===== config.mk =====
export PLATFORM = asap7
export DESIGN_NAME = mod5_frame_ctrl
export DESIGN_NICKNAME = d
export VERILOG_FILES = /design/src/rtl/mod5_pkg.sv /design/src/rtl/mod5_residue.sv /design/src/rtl/mod5_frame_ctrl.sv
export SDC_FILE = /design/constraint.sdc
export NUM_CORES = 1
export LEC_CHECK = 0
export ABC_AREA = 1
export BUFFER_PORTS_ARGS = -buffer_cell BUFx2_ASAP7_75t_R
export CAP_MARGIN = 20
export CORE_MARGIN = 1
export CORE_UTILIZATION = 55
export CORNER = BC
export CTS_BUF_LIST = BUFx4_ASAP7_75t_R BUFx8_ASAP7_75t_R BUFx16f_ASAP7_75t_R
export DETAILED_ROUTE_END_ITERATION = 7
export PLACE_DENSITY_LB_ADDON = 0.15
export SYNTH_ARGS = -nofsm -noshare
export SYNTH_HDL_FRONTEND = slang
export SYNTH_HIERARCHICAL = 1
export SYNTH_MINIMUM_KEEP_SIZE = 0
export SYNTH_SLANG_ARGS = --single-unit

===== constraint.sdc =====
# times in ps, capacitances in fF
create_clock -name clk -period 200 [get_ports clk]
set_input_delay 30 -clock clk [delete_from_list [all_inputs] [get_ports clk]]
set_output_delay 30 -clock clk [all_outputs]
set_load 10 [all_outputs]

===== src/rtl/mod5_pkg.sv =====
// Shared definitions for the mod-5 frame controller: state encodings,
// modulus constants and the single-bit residue update rule.
package mod5_pkg;

    localparam int unsigned MOD   = 5;
    localparam int unsigned RES_W = 3;

    typedef enum logic [1:0] {
        StIdle  = 2'd0,
        StShift = 2'd1,
        StDone  = 2'd2
    } ctrl_state_e;

    typedef enum logic [RES_W-1:0] {
        ResR0 = 3'd0,
        ResR1 = 3'd1,
        ResR2 = 3'd2,
        ResR3 = 3'd3,
        ResR4 = 3'd4
    } res_state_e;

    // (2*r + b) mod 5 as a lookup, so no multiplier or divider is needed.
    function automatic res_state_e res_step(input res_state_e r, input logic b);
        case (r)
            ResR0:   res_step = b ? ResR1 : ResR0;
            ResR1:   res_step = b ? ResR3 : ResR2;
            ResR2:   res_step = b ? ResR0 : ResR4;
            ResR3:   res_step = b ? ResR2 : ResR1;
            ResR4:   res_step = b ? ResR4 : ResR3;
            default: res_step = ResR0;
        endcase
    endfunction

endpackage


===== src/rtl/mod5_residue.sv =====
// Serial mod-5 residue tracker: consumes one bit per enabled cycle, MSB first.
module mod5_residue
    import mod5_pkg::*;
(
    input  logic             clk,
    input  logic             rst,
    input  logic             clr,
    input  logic             en,
    input  logic             in_bit,
    output logic [RES_W-1:0] residue
);

    res_state_e res_q, res_d;

    // Next residue: clear wins over a shift step.
    always_comb begin
        res_d = res_q;
        if (clr) begin
            res_d = ResR0;
        end else if (en) begin
            res_d = res_step(res_q, in_bit);
        end
    end

    // Residue register with synchronous active-low reset.
    always_ff @(posedge clk) begin
        if (!rst) begin
            res_q <= ResR0;
        end else begin
            res_q <= res_d;
        end
    end

    assign residue = res_q;

endmodule


===== src/rtl/mod5_frame_ctrl.sv =====
// Frame controller: accepts a frame, shifts it MSB first through the mod-5
// residue tracker, then holds the result until consumed.
module mod5_frame_ctrl
    import mod5_pkg::*;
#(
    parameter int unsigned W    = 8,
    parameter int unsigned LENW = 4
) (
    input  logic             clk,
    input  logic             rst,
    input  logic             in_valid,
    output logic             in_ready,
    input  logic [W-1:0]     in_data,
    input  logic [LENW-1:0]  in_len,
    input  logic             abort,
    output logic             ser_en,
    output logic             ser_bit,
    output logic             out_valid,
    input  logic             out_ready,
    output logic             out_div,
    output logic [RES_W-1:0] out_res,
    output logic             busy
);

    ctrl_state_e      state_q, state_d;
    logic [W-1:0]     data_q, data_d;
    logic [LENW-1:0]  cnt_q, cnt_d;
    logic [LENW-1:0]  len_clamped;
    logic [LENW-1:0]  bit_idx;
    logic [W-1:0]     data_shifted;
    logic             res_clr;
    logic             res_en;
    logic [RES_W-1:0] residue;

    assign len_clamped  = (32'(in_len) > W) ? LENW'(W) : in_len;
    assign bit_idx      = cnt_q - LENW'(1);
    assign data_shifted = data_q >> bit_idx;

    // Next-state and output decode; abort overrides everything but reset.
    always_comb begin
        state_d   = state_q;
        data_d    = data_q;
        cnt_d     = cnt_q;
        res_clr   = 1'b0;
        res_en    = 1'b0;
        in_ready  = 1'b0;
        ser_en    = 1'b0;
        ser_bit   = 1'b0;
        out_valid = 1'b0;

        case (state_q)
            StIdle: begin
                in_ready = 1'b1;
                if (in_valid) begin
                    data_d  = in_data;
                    cnt_d   = len_clamped;
                    res_clr = 1'b1;
                    state_d = (len_clamped != '0) ? StShift : StDone;
                end
            end
            StShift: begin
                ser_en  = 1'b1;
                ser_bit = data_shifted[0];
                res_en  = 1'b1;
                cnt_d   = cnt_q - LENW'(1);
                if (cnt_q == LENW'(1)) begin
                    state_d = StDone;
                end
            end
            StDone: begin
                out_valid = 1'b1;
                if (out_ready) begin
                    state_d = StIdle;
                end
            end
            default: state_d = StIdle;
        endcase

        if (abort) begin
            state_d = StIdle;
            data_d  = '0;
            cnt_d   = '0;
            res_clr = 1'b1;
            res_en  = 1'b0;
        end
    end

    // Control registers with synchronous active-low reset.
    always_ff @(posedge clk) begin
        if (!rst) begin
            state_q <= StIdle;
            data_q  <= '0;
            cnt_q   <= '0;
        end else begin
            state_q <= state_d;
            data_q  <= data_d;
            cnt_q   <= cnt_d;
        end
    end

    mod5_residue u_residue (
        .clk     (clk),
        .rst     (rst),
        .clr     (res_clr),
        .en      (res_en),
        .in_bit  (ser_bit),
        .residue (residue)
    );

    // Result is only presented while a frame sits in DONE.
    assign out_res = out_valid ? residue : '0;
    assign out_div = out_valid && (residue == '0);
    assign busy    = (state_q != StIdle);

endmodule


==> Word-level counts from Yosys, hierarchy flattened <==
Index checks and enable logic that the tools add are counted.
{ "word_totals": {"reg_bits": 17, "latchBits": 0, "mem_bits_rw": 0, "romBits": 0, "output_inout_bits": 9, "memories": 0} }
{ "op_classes": {"add_sub_neg": 1, "multipliers": 0, "n_div": 0, "magnitude_cmp": 1, "n_eq_ne": 10, "shift": 1, "mux": 23, "bitwise_logic": 1, "reduce_logical": 11} }
{ "op_table": {"columns": ["operator", "n"], "rows": [
  ["case mux 3 bit (5 select lines)", 1],
  ["2-to-1 mux 1 bit", 10],
  ["2-to-1 mux 2 bit", 5],
  ["2-to-1 mux 3 bit", 3],
  ["2-to-1 mux 4 bit", 2],
  ["case mux 4 bit (2 select lines)", 1],
  ["right shift 8 x 4 -> 1 bit", 1],
  ["== test 3 x 2 -> 1 bit, second input constant", 2],
  ["inequality test 2 bit, second input constant", 3],
  ["case mux 2 bit (3 select lines)", 1],
  ["== test 4 x 1 -> 1 bit, second input constant", 1],
  ["greater-than comparator 4 bit, second input constant", 1],
  ["AND reduction 2 bit", 2],
  ["nonzero test 2 bit", 2],
  ["nonzero test 4 bit", 1],
  ["OR reduction 2 bit", 2],
  ["subtractor 4 x 1 -> 4 bit, second input constant", 1],
  ["== test 3 x 1 -> 1 bit, second input constant", 1],
  ["== test 3 bit, second input constant", 1],
  ["zero test 3 bit", 1],
  ["AND reduction 3 bit", 1],
  ["== test 2 x 1 -> 1 bit, second input constant", 1],
  ["== test 2 bit, second input constant", 1],
  ["zero test 2 bit", 1],
  ["2 further kinds", 2]
]} }

==> Logic depth before layout (Yosys ltp) <==
Gate-level depths: netlist of the first run.
{ "depth": {"depth_word": 6, "ltp_mapped": 10, "mapped_depth_nobuf": 9} }

==> Cells and area by module <==
The synthesis of the first run kept the hierarchy.
{ "modules_own_cells": {"columns": ["mod", "n_inst", "cells_each", "area_each_um2", "seq_area_each_um2"], "rows": [
  ["mod5_frame_ctrl", 1, 117, 14.128, 4.082],
  ["mod5_residue", 1, 27, 3.441, 0.875]
]} }

==> Least setup slack after synthesis of the first run <==
OpenSTA, ideal clock, no wires.
{ "synth_timing": {"kind": "register to register", "start": "reg state_q[1]", "end": "reg u_residue.res_q[2], in the netlist u_residue/residue[2]", "setup_ps": 11.3, "arrival_time_ps": 217.3, "setup_slack_ps": -28.6, "path_stages_with_launch": 10, "path_buffers": 1, "cell_sequence": "DFFHQNx1 BUFx6f INVx8 NOR2x2 OAI21x1 OR2x2 AOI21x1 OR2x2 AO21x1 AOI21x1"} }
{ "synth_via": {"word_cells_on_any_way": 11} }
{ "synth_lines": {"columns": ["item", "line_no", "text"], "rows": [
  ["from (decl)", "mod5_frame_ctrl.sv:25", "ctrl_state_e state_q, state_d;"],
  ["from (signal assigned)", "mod5_frame_ctrl.sv:91", "state_q <= StIdle;"],
  ["from (signal assigned)", "mod5_frame_ctrl.sv:95", "state_q <= state_d;"],
  ["== test 2 x 1 -> 1 bit", null, null],
  ["2-to-1 mux 1 bit", null, null],
  ["named net ser_en", "mod5_frame_ctrl.sv:16", "output logic ser_en,"],
  ["2-to-1 mux 1 bit", "mod5_frame_ctrl.sv:79", "if (abort) begin"],
  ["to (signal assigned)", "mod5_residue.sv:28", "res_q <= ResR0;"],
  ["to (signal assigned)", "mod5_residue.sv:30", "res_q <= res_d;"],
  ["to (decl)", "mod5_residue.sv:13", "res_state_e res_q, res_d;"]
]} }
The timed path passes the listed nets, and every way through them passes these cells.
A chain may end at the register's enable or synchronous reset.

==> Final worst setup path of the first run <==
{ "layout_timing": {"start": "reg cnt_q[1]", "end": "out ser_bit"} }
{ "layout_via": {"elab_chain_cells": 3} }
{ "layout_rtl": {"columns": ["item", "line_no", "text"], "rows": [
  ["from (decl)", "mod5_frame_ctrl.sv:27", "logic [LENW-1:0] cnt_q, cnt_d;"],
  ["from (signal assigned)", "mod5_frame_ctrl.sv:97", "cnt_q <= cnt_d;"],
  ["subtractor 4 x 1 -> 4 bit", "mod5_frame_ctrl.sv:36", "assign bit_idx = cnt_q - LENW'(1);"],
  ["right shift 8 x 4 -> 1 bit", "mod5_frame_ctrl.sv:37", "assign data_shifted = data_q >> bit_idx;"],
  ["2-to-1 mux 1 bit", "mod5_frame_ctrl.sv:51", "case (state_q)"],
  ["to (decl)", "mod5_frame_ctrl.sv:17", "output logic ser_bit,"]
]} }
Every way passes these cells.

==> results of run 1 <==
-- worst max-delay path, cell delays in order (launching register included) --
cell and delay (ps):
DFFHQNx2 52, INVx2 12, NAND2x1 14, NAND2x1 17, NOR2x1 10, OAI21x1 11
AOI21x1 12, BUFx6f 19
-- cell usage after synthesis (2+ instances only) --
cell type,count
NAND2x1,19
AOI21x1,18
DFFHQNx1,17
INVx1,15
NOR2x1,13
OA21x2,12
AO21x1,9
OAI21x1,7
AND3x1,6
BUFx6f,5
OAI22x1,3
INVx2,2
INVx8,2
NAND3x1,2
OR2x2,2
-- sequential cells by signal, summed over array words and instances (netlist names) --
register,flops
data_q,8
cnt_q,4
u_residue/residue,3
state_q,2
-- cell families after synthesis --
kind of cell | count (synthesis) | share of synthesized area [%]
compound gates | 51 | 32.2
xor+xnor | 2 | 1.91
buf+inv | 26 | 11.0
flops | 17 | 28.2
simple gates | 48 | 26.6
-- routing by layer --
layer	vias up	GRT usage, %	share of wire (%)
M1	536	-	-
M2	625	13.0	35
M3	56	15.0	52
M4	17	1.98	7.6
M5	0	2.81	5.0
M6	0	0	0
M7	-	0	0
-- area by class of cell --
class	instances	area (µm²)
clock buffer	3	0.306
clock inverter	1	0.0583
fill	171	8.86
inverter	20	1.17
multi-input combinational	101	10.8
sequential	17	5.03
tap	40	1.17
timing repair buffer	36	2.95
-- path summary, 6_finish.rpt --
check	startpoint	to	slack, ps	cells after the start
min reg2reg	data_q[2]$_SDFFE_PP0P_	data_q[2]$_SDFFE_PP0P_	50	2
min	in_data[6]	data_q[6]$_SDFFE_PP0P_	5	2
max reg2reg	cnt_q[1]$_SDFFE_PP0P_	u_residue/residue[2]$_SDFFE_PP0P_	-1	10
max	cnt_q[1]$_SDFFE_PP0P_	ser_bit	-17	7
-- per-stage QoR --
| stage | power, mW | worst slack [ps] | hold slack [ps] | instance area, µm² |
|---|---|---|---|---|
| 6_report | 0.310 | -17.1 | 4.77 | 21.5 |
| 5_1_grt | 0.318 | -22.7 | 3.89 | 21.5 |
| 4_1_cts | 0.307 | -22.1 | 4.60 | 21.0 |
| 3_5_place_dp | 0.226 | -2.23 | 47.1 | 20.3 |
| 3_3_place_gp | 0.225 | 0.548 | 47.1 | 20.3 |
| 2_1_floorplan | 0.212 | -28.6 | 32.1 | 17.6 |
-- report_power, final --
group / switching, mW / internal, mW
combinational: 0.0485 / 0.0376
clock: 0.0444 / 0.0377
sequential: 0.00678 / 0.135
total: 0.0997 / 0.210
-- timing repair --
action,in CTS,in global routing
setup buffers,2,3
endpoints found under the setup margin,3,6
resized for setup,8,8
pin swaps,5,2
==> results.cfg, run 1 <==
[sta]
layout_setup_ws_ps = -17.1
rsz0062_at_grt = yes
hold_viol = 0
period_minus_slack_ps = 217
skew_ps = 1.29
slew_headroom_pct = 73.1
drv_slew = 0
worst_slew_pin_slew_ps = 86.1
fmax_mhz = 4610
fin_crit_sh_pct = 109
setup_tns_ps = -18.4
setup_viol = 2

[synth]
synth_top_cell_by_area = DFFHQNx1
synth_fp_nets = 161
yosys.area.top_type_share_pct = 28.2
seq_area_frac_synth_pct = 28.2
syn_inst = 144
async_reset_ff_share_pct = 0
synth-main-ff-cell = DFFHQNx1
synth_seq_cells = 17
ys_warn_count = 33
synth_area_per_cell_um2 = 0.122
syn_area_um2 = 17.6
synthTopCellsByArea = DFFHQNx1, AOI21x1, NAND2x1, OA21x2, NOR2x1
synth_cell_types = 27

[global_routing]
grt_util_all_layers_pct = 6.77
grt_first_pass_wirelength_um = 522
grt_pass1_vias = 1292
grt_overflow = 0
grt_start_max_net_pins = 16

[floorplanning]
num_rows = 20
die_area_um2 = 58.5
start_util_pct = 57.9
ios = 26
die-width_um = 7.65
dieHeight_um = 7.65
core_um2 = 30.3

[final_layout]
final_cell_mix = BUFx2, AOI21x1, NAND2x1
nets = 196
diodes = 0
fin_util_pct = 70.8
fin_cells = 218
drive_gt1_share_pct = 42.1
syn_to_final_growth_pct = 22.2
final_common_cell = BUFx2

[power_and_ir_drop]
power.density_nw_per_um2 = 14400
p_leak_nw = 14.2
irDropWorstVdd_uv = 7810

[routing]
drt_iter0_markers = 15
wl_m4_um = 23
m3_length_um = 157
ant_nets = 0
vias = 1234
first_pass_iters = 3
avgViaCountPerCell = 5.66
wl_per_cell_um = 1.39
drt_wl_total_um = 303
drc_errors = 0
wirelength_m2_um = 106

[worst_setup_path]
cp_max_fo = 4
end_kind = output pin
crit_type = reg -> out
cp.arrival_ps = 187
worstPathRequired_ps = 170
startpoint_type = flop

[place]
dp_hpwl_um = 257
gp_congestion = 0.469
place_inst = 209
port_buffers = 25

[cts]
cts_root_buf = BUFx4
cts_buffers = 3
clock_path_buffers = 2
clk_pin_slew_worst_paths_ps = 16
clkLatencyLatePin_ps = 38
htreeDepth = 1
holdBufCountCts = 0
cts_tree = done
cts.sinks = 17

[outcome]
status = complete, but fails checks
violations = setup timing

[worst_hold_path]
hp-class = in -> reg

[flow_run]
drv_cap = 0
Power figures use the tool's default switching activity.
==> run 2: changes to the inputs <==
Settings changed: CORE_UTILIZATION 55 to 57, CTS_BUF_LIST BUFx4_ASAP7_75t_R BUFx8_ASAP7_75t_R BUFx16f_ASAP7_75t_R to BUFx4_ASAP7_75t_R BUFx8_ASAP7_75t_R, SYNTH_HIERARCHICAL 1 to default, SYNTH_MINIMUM_KEEP_SIZE 0 to default.
==> results.cfg, run 2 <==
[worst_setup_path]
worstPathCellList = BUFx3 -> NOR2x1 -> NAND2x1 -> NAND2x1 -> OAI21x1 -> AOI21x1 -> BUFx6f
startpoint_type = flop
worstPathRequired_ps = 170
end_kind = output pin
cp_max_fo = 7
crit_path_frequent_cell = NAND2x1
cp_slowest_cell = DFFHQNx2
cp.arrival_ps = 188
crit_path_max_incr_delay_ps = 56
crit_type = reg -> out

[routing]
vias = 1311
wl_per_cell_um = 1.45
drc_errors = 0
first_pass_iters = 3
m3_length_um = 157
wirelength_m2_um = 124
wl_m4_um = 23
ant_nets = 0
drt_wl_total_um = 318
avgViaCountPerCell = 5.96
drt_iter0_markers = 32

[final_layout]
diodes = 0
largest_reg_flops = 8
regArea_um2 = 5.02
fill_cells = 155
final_cell_mix = INVx1, BUFx2, OA21x2
nets = 200
top_register = data_q
multi_input_area_um2 = 10.1
final_common_cell = INVx1
drive_gt1_share_pct = 43.4
fin_cells = 220
syn_to_final_growth_pct = 21.0

[synth]
syn_inst = 151
synth_seq_cells = 17
ys_warn_count = 1
synth_top_cell_by_area = DFFHQNx1
synth-main-ff-cell = DFFHQNx1
synth_area_per_cell_um2 = 0.113
synth_fp_nets = 168
yosys.area.top_type_share_pct = 29.1
ys_top_cells_by_count = INVx1, OA21x2, DFFHQNx1
syn_area_um2 = 17.0
synthTopCellsByArea = DFFHQNx1, OA21x2, NAND2x1, INVx1, AND3x1
synthMostInstantiatedCell = INVx1
synth_cell_types = 25
async_reset_ff_share_pct = 0
seq_area_frac_synth_pct = 29.1

[place]
port_buffers = 25
dp_hpwl_um = 252
gp_congestion = 0.482
place_inst = 214

[global_routing]
grt_util_all_layers_pct = 7.30
grt_start_max_net_pins = 16
grt_first_pass_wirelength_um = 538
grt_pass1_vias = 1252
grt_overflow = 0

[cts]
clk_pin_slew_worst_paths_ps = 16
cts_root_buf = BUFx4
cts_buffers = 3
htreeDepth = 1
cts.sinks = 17
cts_tree = done
holdBufCountCts = 0
clkLatencyLatePin_ps = 38
clock_path_buffers = 2

[sta]
layout_setup_ws_ps = -18.1
fin_crit_sh_pct = 109
setup_viol = 1
hold_viol = 0
drv_slew = 0
fmax_mhz = 4590
setup_tns_ps = -18.1
rsz0062_at_grt = yes
slew_headroom_pct = 84.3
period_minus_slack_ps = 218
skew_ps = 1.89
worst_slew_pin_slew_ps = 50.3

[flow_run]
drv_cap = 0

[floorplanning]
ios = 26
die-width_um = 7.47
num_rows = 19
start_util_pct = 61.5
die_area_um2 = 55.7
dieHeight_um = 7.47
core_um2 = 27.7

[outcome]
violations = setup timing
status = complete, but fails checks

[power_and_ir_drop]
power.density_nw_per_um2 = 14700
power_mw = 0.302
irDropWorstVdd_uv = 6440
p_leak_nw = 14.1

[worst_hold_path]
hp-class = in -> reg
-- run 2: path summary, 6_finish.rpt --
path / end / from / slack (ps) / cells after the start
max reg2reg: u_residue.residue[2]$_SDFFE_PP0P_ / cnt_q[0]$_SDFFE_PP0P_ / 5 / 10
max: ser_bit / cnt_q[0]$_SDFFE_PP0P_ / -18 / 7
min reg2reg: cnt_q[2]$_SDFFE_PP0P_ / cnt_q[2]$_SDFFE_PP0P_ / 49 / 2
min: data_q[2]$_SDFFE_PP0P_ / in_data[2] / 5 / 2
-- run 2: power by group --
group | total, mW | leakage [nW] | switching, mW | internal (mW)
Clock | 0.0818 | 0.261 | 0.0441 | 0.0377
Combinational | 0.0786 | 10.8 | 0.0429 | 0.0358
Sequential | 0.142 | 2.96 | 0.00606 | 0.135
Total | 0.302 | 14.1 | 0.0930 | 0.209
-- run 2: layout make-up --
| type | instances | share of cell area [%] |
|---|---|---|
| clock buffer | 3 | 1.49 |
| clock inverter | 1 | 0.283 |
| sequential | 17 | 24.3 |
| inverter | 29 | 6.86 |
| tap | 38 | 5.38 |
| timing repair buffer | 33 | 12.7 |
| multi-input combinational | 99 | 49.0 |
-- run 2: routing by layer --
| layer | global-route usage [%] | share of wire (%) | vias up |
|---|---|---|---|
| M6 | 0 | 0 | 0 |
| M7 | 0 | 0 | - |
| M1 | - | - | 547 |
| M2 | 15.7 | 39 | 680 |
| M3 | 14.8 | 49 | 68 |
| M4 | 2.54 | 7.2 | 16 |
| M5 | 2.44 | 3.8 | 0 |
-- run 2: timing repair --
action	CTS	global route
endpoints found under the setup margin	2	4
resized for setup	8	1
pin swaps	2	1
setup buffers	2	0
-- run 2: cell families (layout without fill, tap and decap cells) --
group                  count (synthesis)  count (layout)  synth area share [%]
AND/OR/NAND/NOR                       54              54                  31.1
AO/OA/AOI/OAI                         44              44                  27.1
buffers and inverters                 35              66                  11.6
flip-flops                            17              17                  29.1
XOR/XNOR                               1               1                  1.03
-- run 2: stage by stage --
| step | utilization, % | hold slack (ps) | cell area [µm²] | setup WS, ps |
|---|---|---|---|---|
| after floorplan | - | 35.6 | 17.1 | -13.1 |
| after global placement | 71.8 | 47.1 | 19.9 | 6.47 |
| after detailed placement | 71.8 | 47.1 | 19.9 | 1.90 |
| after CTS | 74.3 | 4.85 | 20.6 | -16.3 |
| after global routing | 74.4 | 4.03 | 20.6 | -25.0 |
| final | 74.4 | 4.77 | 20.6 | -18.1 |
-- run 2: worst max-delay path, delay by kind of cell, from the launching register on --
kind	cells	cell delay [ps]
compound gates	2	21
simple gates	3	30
flops	1	56
buf+inv	2	39
==> run 3: changes to the inputs <==
Settings changed: CORE_MARGIN 1 to 0.75, CORE_UTILIZATION 57 to 40.
==> results.cfg, run 3 (same netlist as run 2, synthesis figures left out) <==
[outcome]
status = complete, but fails checks
violations = setup timing

[worst_setup_path]
startpoint = cnt_q[1]$_SDFFE_PP0P_
cp_max_fo = 5
crit_family = flip-flops
cp_slowest_cell = DFFHQNx2
regToRegStartpoint = cnt_q[1]$_SDFFE_PP0P_
crit_path_frequent_cell = NAND2x1
cp.arrival_ps = 184
startpoint_type = flop
crit_type = reg -> out
crit_path_max_incr_delay_ps = 55
worstPathRequired_ps = 170
path_buf_inv = 2
worstPathCellList = INVx2 -> NOR2x1 -> NAND2x1 -> NAND2x1 -> OAI21x1 -> AOI21x1 -> BUFx6f
end_kind = output pin

[routing]
drt_iter0_markers = 18
vias = 1278
avgViaCountPerCell = 5.48
drc_errors = 0
wl_per_cell_um = 1.39
drt_wl_total_um = 325
ant_nets = 0
first_pass_iters = 3

[sta]
layout_setup_ws_ps = -14.2
rsz0062_at_grt = yes
slew_headroom_pct = 86.8
drv_slew = 0
hold_slack_ps = 4.72
fmax_mhz = 4670
skew_ps = 1.98
worst_slew_pin_slew_ps = 42.3
fin_crit_sh_pct = 107
setup_viol = 1
hold_viol = 0
period_minus_slack_ps = 214

[final_layout]
diodes = 0
nets = 205
drive_gt1_share_pct = 44.9
fill_cells = 235
syn_to_final_growth_pct = 26.2
top_register = data_q
fin_util_pct = 53.4
largest_reg_flops = 8
fin_cells = 233
final_cell_mix = INVx1, BUFx2, OA21x2
final_common_cell = INVx1

[floorplanning]
ios = 26
die_area_um2 = 64.4
num_rows = 23
die-width_um = 8.02
start_util_pct = 42.3
dieHeight_um = 8.02
core_um2 = 40.2

[place]
pre_cts_ws_ps = 4.19
gp_congestion = 0.497
dp_hpwl_um = 263
port_buffers = 25
place_inst = 225

[global_routing]
grt_overflow = 0
grt_pass1_vias = 1321
grt_start_max_net_pins = 16
grt_util_all_layers_pct = 6.65
grt_first_pass_wirelength_um = 555

[flow_run]
drv_cap = 0

[cts]
cts_buffers = 3
cts_root_buf = BUFx4
cts_tree = done
htreeDepth = 1
clock_path_buffers = 2
cts.sinks = 17
clkLatencyLatePin_ps = 38
clk_pin_slew_worst_paths_ps = 16

[power_and_ir_drop]
irDropWorstVdd_uv = 3900
power.density_nw_per_um2 = 14100
p_leak_nw = 14.9
power_mw = 0.303

[worst_hold_path]
hold_path.startpoint = in_data[7]
hp-class = in -> reg
[run 3: changes by cell type in the layout (fill, tap and decap cells not counted), sizes merged]
cell,delta
BUF,+5
[run 3: path summary, 6_finish.rpt]
kind	end	slack, ps	depth (start not counted)
max	ser_bit	-14	7
min	data_q[7]$_SDFFE_PP0P_	5	2
max reg2reg	u_residue.residue[0]$_SDFFE_PP0P_	3	10
min reg2reg	cnt_q[2]$_SDFFE_PP0P_	49	2
[run 3: where the power goes]
part / switching [mW] / internal (mW)
Combinational: 0.0445 / 0.0367
Sequential: 0.00460 / 0.135
Clock: 0.0438 / 0.0377
Total: 0.0929 / 0.210
[run 3: layout make-up]
| cell class | count | area, µm² | share of cell area [%] |
|---|---|---|---|
| multi-input cells | 99 | 10.1 | 47.2 |
| well taps | 46 | 1.34 | 6.24 |
| clock buffers | 3 | 0.306 | 1.42 |
| repair buffers | 38 | 3.22 | 15.0 |
| flip-flops and latches | 17 | 5.00 | 23.3 |
| clock inverters | 1 | 0.0583 | 0.271 |
| inverters | 29 | 1.41 | 6.58 |
[run 3: metrics by stage]
step / setup TNS (ps) / instance area, µm²
6_report: -14.2 / 21.5
5_1_grt: -38.2 / 21.5
4_1_cts: -14.3 / 21.2
3_5_place_dp: 0 / 20.4
3_3_place_gp: 0 / 20.4
2_1_floorplan: -26.3 / 17.1
[run 3: repair_timing]
action                                  4_1_cts  5_1_grt
pin swaps                                     2        2
hold buffers                                  0        0
gates resized for setup                       8        5
endpoints found under the setup margin        2        4
hold endpoints to repair                      0        0
setup buffers                                 2        2
[run 3: worst register-to-register path: cells and delay by family (launching register included)]
kind,cells,stage delay (ps)
DFF,1,55
buffers and inverters,3,37
AOI/OAI and AO/OA,3,36
and+or+nand+nor,3,34
xor gates and xnor gates,1,25
[run 3: routing by layer]
layer  track usage (%)  routed length, µm
M7                   0                  0
M6                   0                  0
M5                2.65                 13
M4                1.89                 21
M3                12.8                155
M2                15.0                135
